**config.mk**
```make
export PLATFORM = asap7
export DESIGN_NAME = ms_timer_scheduler
export DESIGN_NICKNAME = d
export VERILOG_FILES = /design/src/rtl/ms_timer_scheduler.sv
export SDC_FILE = /design/constraint.sdc
export NUM_CORES = 1
export LEC_CHECK = 0
export ABC_AREA = 1
export BUFFER_PORTS_ARGS = -buffer_cell BUFx2_ASAP7_75t_R
export CAP_MARGIN = 20
export CELL_PAD_IN_SITES_DETAIL_PLACEMENT = 1
export CELL_PAD_IN_SITES_GLOBAL_PLACEMENT = 2
export CORE_ASPECT_RATIO = 1.5
export CORE_MARGIN = 3
export CORE_UTILIZATION = 25
export CORNER = BC
export DETAILED_ROUTE_END_ITERATION = 16
export GPL_TIMING_DRIVEN = 0
export PLACE_DENSITY = 0.63
export SYNTH_ARGS = -nofsm -noshare
export SYNTH_HDL_FRONTEND = slang
export SYNTH_SLANG_ARGS = --single-unit
```
**constraint.sdc**
```tcl
# times in ps, capacitances in fF
create_clock -name clk -period 320 [get_ports clk]
set_input_delay 64 -clock clk [delete_from_list [all_inputs] [get_ports clk]]
set_output_delay 64 -clock clk [all_outputs]
set_load 3 [all_outputs]
```
**src/rtl/ms_timer_scheduler.sv**
```systemverilog
// ms_timer_scheduler
// Several millisecond countdown channels share one 1 ms tick generator.
// The generator is held in reset whenever no channel is counting, so the
// first tick after a start from all-idle arrives a full period later.
module ms_timer_scheduler #(
  parameter int NUM_CH = 4,
  parameter int CNT_W  = 12
) (
  input  logic                    clk,
  input  logic                    rst,
  input  logic [NUM_CH-1:0]       start,
  input  logic [NUM_CH-1:0]       cancel,
  input  logic [NUM_CH*CNT_W-1:0] dur_ms,
  input  logic                    tick_in,
  output logic                    tick_rst_n,
  output logic [NUM_CH-1:0]       busy,
  output logic [NUM_CH-1:0]       done,
  output logic [NUM_CH*CNT_W-1:0] rem_ms,
  output logic                    all_idle
);

  // Per-channel state: busy bit is the RUN state, rem counts remaining ticks
  logic [NUM_CH-1:0] busy_reg, busy_next;
  logic [NUM_CH-1:0] done_reg, done_next;
  logic [CNT_W-1:0]  rem_reg  [NUM_CH];
  logic [CNT_W-1:0]  rem_next [NUM_CH];
  logic [CNT_W-1:0]  dur_arr  [NUM_CH];
  logic              tick_rst_n_reg;

  // Unpack the flat duration bus and pack the remaining-time bus
  genvar gi;
  generate
    for (gi = 0; gi < NUM_CH; gi++) begin : g_ch
      assign dur_arr[gi]                  = dur_ms[gi*CNT_W +: CNT_W];
      assign rem_ms[gi*CNT_W +: CNT_W]    = rem_reg[gi];
    end
  endgenerate

  // Next-state per channel; priority is start > cancel > tick
  always_comb begin
    busy_next = busy_reg;
    done_next = '0;
    for (int i = 0; i < NUM_CH; i++) begin
      rem_next[i] = rem_reg[i];
      if (start[i]) begin
        // A zero duration expires immediately without touching the tick stream
        if (dur_arr[i] != '0) begin
          busy_next[i] = 1'b1;
          rem_next[i]  = dur_arr[i];
        end else begin
          busy_next[i] = 1'b0;
          rem_next[i]  = '0;
          done_next[i] = 1'b1;
        end
      end else if (busy_reg[i] && cancel[i]) begin
        busy_next[i] = 1'b0;
        rem_next[i]  = '0;
      end else if (busy_reg[i] && tick_in) begin
        if (rem_reg[i] == CNT_W'(1)) begin
          busy_next[i] = 1'b0;
          rem_next[i]  = '0;
          done_next[i] = 1'b1;
        end else begin
          rem_next[i] = rem_reg[i] - CNT_W'(1);
        end
      end
    end
  end

  // State registers; the generator enable tracks next-cycle busy so it moves with busy
  always_ff @(posedge clk) begin
    if (!rst) begin
      busy_reg       <= '0;
      done_reg       <= '0;
      tick_rst_n_reg <= 1'b0;
      for (int i = 0; i < NUM_CH; i++) begin
        rem_reg[i] <= '0;
      end
    end else begin
      busy_reg       <= busy_next;
      done_reg       <= done_next;
      tick_rst_n_reg <= |busy_next;
      for (int i = 0; i < NUM_CH; i++) begin
        rem_reg[i] <= rem_next[i];
      end
    end
  end

  assign busy       = busy_reg;
  assign done       = done_reg;
  assign tick_rst_n = tick_rst_n_reg;
  assign all_idle   = ~|busy_reg;

endmodule

```
==> impl_metrics.ini, run 1 <==
[final_layout]
multi_input_area_um2 = 42.0
final_cell_area_um2 = 78.6
area_growth_pct = 22.3
fillers = 1515
diodes = 0
largest_reg_flops = 48
seq_area_um2 = 16.6
layout-drive-gt1-share_pct = 40.2
final_common_cell = BUFx2
fin_nets = 748
fin_util_pct = 31.5
final_cell_mix = 129 x BUFx2, 72 x OA21x2, 69 x INVx1

[timing]
finClkSkew_ps = 3.27
worst_pin_slew_ps = 51.6
post-route-period-util_pct = 68.1
fmax_ghz = 4.59
setup_viol = 0
hold_ws_ps = 33.9
hold_viol = 0
slew-limit-headroom_pct = 83.9
rsz0062_at_grt = false
tns_ps = 0
post-route-min-period_ps = 218
maxSlewViolCount = 0

[pwr]
cellLeakagePower_nw = 44.5
fin_total_pwr_mw = 0.930
p_per_area_nw_per_um2 = 11800
max-vdd-ir-drop_uv = 2050

[clock_tree]
cts-resized-gates = 0
cts_tree = done
cts-buffers-inserted = 9
clk_pin_slew_ps = 16
htree_levels = 3
cts_max_path_buffers = 2
cts_num_sinks = 57
cts_setup_buffers = 0
holdBufCountCts = 0
clock_tree.root_cell = BUFx4
clk_latency_ps = 48

[drt]
m3WireLength_um = 1080
vias = 5220
routed_wl_um = 2170
first_iter_violations = 56
wl_per_cell_um = 2.60
m4_length_um = 187
dr.pass1.iters = 4
post_drt_via_cell_ratio = 6.24
antenna_left = 0
drc = 0
drt-m2-wl_um = 749

[place]
hpwl_um = 1850
place_area_um2 = 76.8
port_buffers = 116
routabilityCongestion = 0.555

[grt]
grt_usage_pct = 5.40
grt-ovfl-total = 0
grt_pass1_vias = 5379
grt_start_max_net_pins = 11
grt_pass1_wl_um = 3200

[synthesis]
ys_seq_area_share_pct = 25.9
synth_nets = 621
netlist_instances = 562
synth_cell_types = 29
yosys_warnings = 1
ys_seq_elements = 57
syn_area_per_cell_um2 = 0.114
synth.cell_area_um2 = 64.2

[critical_path]
r2r_cells = 7
path_cells = AND4x1 -> BUFx2
worstSetupPathType = flop to output port
cp-start-kind = flop
cp_data_arrival_time_ps = 154
critPathMaxFanout = 6
crit_path_max_incr_delay_ps = 57
critPathSlowestCell = DFFHQNx1
end_kind = output port
crit_required_ps = 256

[floorplanning]
pin_count = 117
dieHeight_um = 25.6
num_rows = 71
die_area_um2 = 489
die_x_um = 19.1
start_util_pct = 25.7
core_area_um2 = 249

[run_status]
outcome = complete, no violations

[hold_path]
min_path_cells = 3
hold_class = primary input to flop

[flow_run]
cap_violations = 0
[cell usage after synthesis]
cell / instances / share of area (%)
NAND2x1: 55 / 7.5
OAI21x1: 18 / 3.3
INVx3: 2 / 0.23
AO21x1: 45 / 6.1
NAND3x1: 11 / 2.7
OR4x1: 9 / 1.4
AND2x2: 15 / 2.0
NAND2x2: 4 / 0.91
AO21x2: 3 / 0.48
AOI21x1: 54 / 9.8
BUFx3: 4 / 0.54
NOR3x1: 6 / 1.5
XOR2x2: 12 / 3.0
AOI22x1: 3 / 0.68
NOR2x1: 66 / 9.0
INVx1: 69 / 4.7
OA21x2: 72 / 11
BUFx4f: 2 / 0.36
AND4x1: 1 / 0.16
AND3x1: 12 / 1.6
OR2x2: 1 / 0.14
DFFHQNx1: 57 / 26
INVx2: 9 / 0.82
XNOR2x2: 2 / 0.50
OR3x1: 3 / 0.41
BUFx2: 11 / 1.2
BUFx6f: 4 / 0.91
NOR2x2: 6 / 1.4
AO22x1: 6 / 1.2
[final timing paths]
path,start,end,slack (ps)
worst max-delay path,busy[3]$_SDFF_PN0_,all_idle,102
worst min-delay path,dur_ms[10],rem_reg[0][10]$_SDFFE_PN0P_,34
worst max register to register,rem_reg[0][0]$_SDFFE_PN0P_,rem_reg[0][6]$_SDFFE_PN0P_,136
worst min register to register,rem_reg[1][6]$_SDFFE_PN0P_,rem_reg[1][6]$_SDFFE_PN0P_,50
[stage by stage]
stage	std cells	setup slack (ps)
2_1_floorplan	562	137
3_3_place_gp	820	102
3_5_place_dp	820	103
4_1_cts	836	98.4
5_1_grt	836	94.9
6_report	836	102
[layer usage]
metal	up-vias	GRT usage, %
M7	-	0
M6	0	0
M5	2	2.72
M4	81	2.51
M3	203	11.5
M2	2830	9.53
M1	2104	-
[cell families after synthesis]
family          after synthesis  synth area share (%)
simple gates                189                  28.8
flops                        57                  25.9
buf+inv                     101                  8.81
compound gates              201                  33.0
xor+xnor                     14                  3.50
[power by group]
part / switching (mW) / internal [mW] / leakage (nW)
combinational: 0.213 / 0.161 / 34.0
clock: 0.106 / 0.120 / 1.31
sequential: 0.0316 / 0.299 / 9.15
total: 0.351 / 0.579 / 44.5
[critical path, delay by kind of cell (launching register included)]
kind | cells | cell delay [ps]
and+or+nand+nor | 1 | 30
DFF | 1 | 57
buffers and inverters | 1 | 19
[cell type report]
class / instances / share of cell area, %
clock inverter: 1 / 0.0928
inverter: 80 / 4.70
timing repair buffer: 116 / 10.8
sequential: 57 / 21.2
clock buffer: 15 / 2.10
multi-input combinational: 404 / 53.4
buffer: 21 / 2.51
tap: 142 / 5.27
(Power assumes the default switching activity.)
==> inputs of run 2 (changes only) <==
Settings changed: PLACE_DENSITY 0.63 to 0.66.
Clock period 320 ps to 180 ps, I/O delays scaled along.
==> impl_metrics.ini, run 2 (synthesis gave the netlist of run 1 again) <==
[drt]
antenna_left = 0
first_iter_violations = 47
wl_per_cell_um = 2.57
post_drt_via_cell_ratio = 6.33
vias = 5345
drc = 0
routed_wl_um = 2170
dr.pass1.iters = 4

[timing]
maxSlewViolCount = 0
slew-limit-headroom_pct = 83.4
finClkSkew_ps = 2.55
hold_viol = 0
post-route-period-util_pct = 99.0
setup_viol = 0
worst_pin_slew_ps = 53.0
post-route-min-period_ps = 178
rsz0062_at_grt = true
fmax_ghz = 5.61

[floorplanning]
dieHeight_um = 25.6
start_util_pct = 25.7
num_rows = 71
pin_count = 117
die_area_um2 = 489
core_area_um2 = 249
die_x_um = 19.1

[critical_path]
cp-start-kind = flop
path_cells = NAND2x2 -> NOR2x2 -> NAND2x1 -> NOR2x1 -> XOR2x2 -> NAND2x1 -> AOI21x1
crit_required_ps = 218
worstSetupPathType = flop to flop
critPathMaxFanout = 6
critPathSlowestCell = DFFHQNx2
cpMostUsedCell = NAND2x1
end_kind = flop
cp_data_arrival_time_ps = 216
crit_path_max_incr_delay_ps = 53

[final_layout]
final_cell_mix = 128 x BUFx2, 72 x OA21x2, 68 x INVx1
fin_nets = 759
final_common_cell = BUFx2
area_growth_pct = 24.0
fillers = 1483
largest_reg_flops = 48
layout-drive-gt1-share_pct = 43.0
seq_area_um2 = 16.8
diodes = 0
multi_input_area_um2 = 42.1
final_cell_area_um2 = 79.7

[clock_tree]
clk_pin_slew_ps = 15
htree_levels = 3
cts-buffers-inserted = 9
clock_tree.root_cell = BUFx4
cts_tree = done
clk_latency_ps = 46
cts_num_sinks = 57
cts_max_path_buffers = 2
holdBufCountCts = 0

[pwr]
cellLeakagePower_nw = 46.0
p_per_area_nw_per_um2 = 20300
max-vdd-ir-drop_uv = 3880
fin_total_pwr_mw = 1.62

[grt]
grt_pass1_wl_um = 3160
grt_usage_pct = 5.30
grt_pass1_vias = 5355
grt_start_max_net_pins = 11
grt-ovfl-total = 0

[place]
place_area_um2 = 76.8
routabilityCongestion = 0.553
port_buffers = 116
hpwl_um = 1810

[hold_path]
hold_class = primary input to flop

[flow_run]
cap_violations = 0

[run_status]
outcome = complete, no violations
==> run 2: changes by cell type in the layout (fill, tap and decap cells not counted), sizes merged <==
cell | previous run | this run
BUF | 152 | 162
INV | 81 | 80
==> run 2: cell type report <==
type	instances	share of cell area [%]
tap	142	5.20
multi-input combinational	404	52.9
buffer	21	2.56
sequential	57	21.1
inverter	80	4.65
clock buffer	14	1.72
timing repair buffer	127	11.9
==> run 2: report_power, final <==
part,switching [mW],internal (mW)
registers,0.0547,0.534
logic,0.387,0.298
clock network,0.176,0.167
==> run 2: final timing paths <==
check / depth (start not counted) / slack (ps) / to / start
max: 7 / 2 / rem_reg[0][6]$_SDFFE_PN0P_ / rem_reg[0][0]$_SDFFE_PN0P_
max reg2reg: 7 / 2 / rem_reg[0][6]$_SDFFE_PN0P_ / rem_reg[0][0]$_SDFFE_PN0P_
min: 3 / 7 / rem_reg[3][7]$_SDFFE_PN0P_ / dur_ms[43]
min reg2reg: 2 / 51 / rem_reg[1][6]$_SDFFE_PN0P_ / rem_reg[1][6]$_SDFFE_PN0P_
==> run 2: critical path: cells and delay by family (launching register included) <==
family | cells | cell delay, ps
and+or+nand+nor | 5 | 78
DFF | 1 | 53
xor gates and xnor gates | 1 | 27
AOI/OAI and AO/OA | 1 | 9
==> run 2: what timing repair did <==
item | in CTS | in global routing
setup buffers | 4 | 6
cloned | 0 | 1
setup endpoints to repair | 2 | 24
gates resized for setup | 4 | 15
pin swaps | 0 | 2
==> run 2: metrics by stage <==
stage / worst slack [ps] / util (%) / cells / setup TNS (ps) / hold slack [ps]
3_5_place_dp: -10.8 / 30.8 / 820 / -126 / 50.3
5_1_grt: -2.49 / 31.9 / 845 / -4.64 / 3.84
2_1_floorplan: 5.69 / - / 562 / 0 / 39.7
6_report: 1.81 / 31.9 / 845 / 0 / 6.63
3_3_place_gp: -9.82 / 30.8 / 820 / -117 / 50.0
4_1_cts: 0.0256 / 31.5 / 838 / 0 / 3.44
==> run 2: per-layer routing <==
| layer | vias up | part of all wire [%] | global-route usage, % | routed length (um) |
|---|---|---|---|---|
| M1 | 2124 | - | - | - |
| M2 | 2895 | 36 | 10.0 | 781 |
| M3 | 232 | 48 | 10.7 | 1040 |
| M4 | 88 | 9.5 | 2.70 | 207 |
| M5 | 6 | 6.4 | 2.37 | 140 |
| M6 | 0 | 0 | 0 | 0 |
| M7 | - | 0 | 0 | 0 |
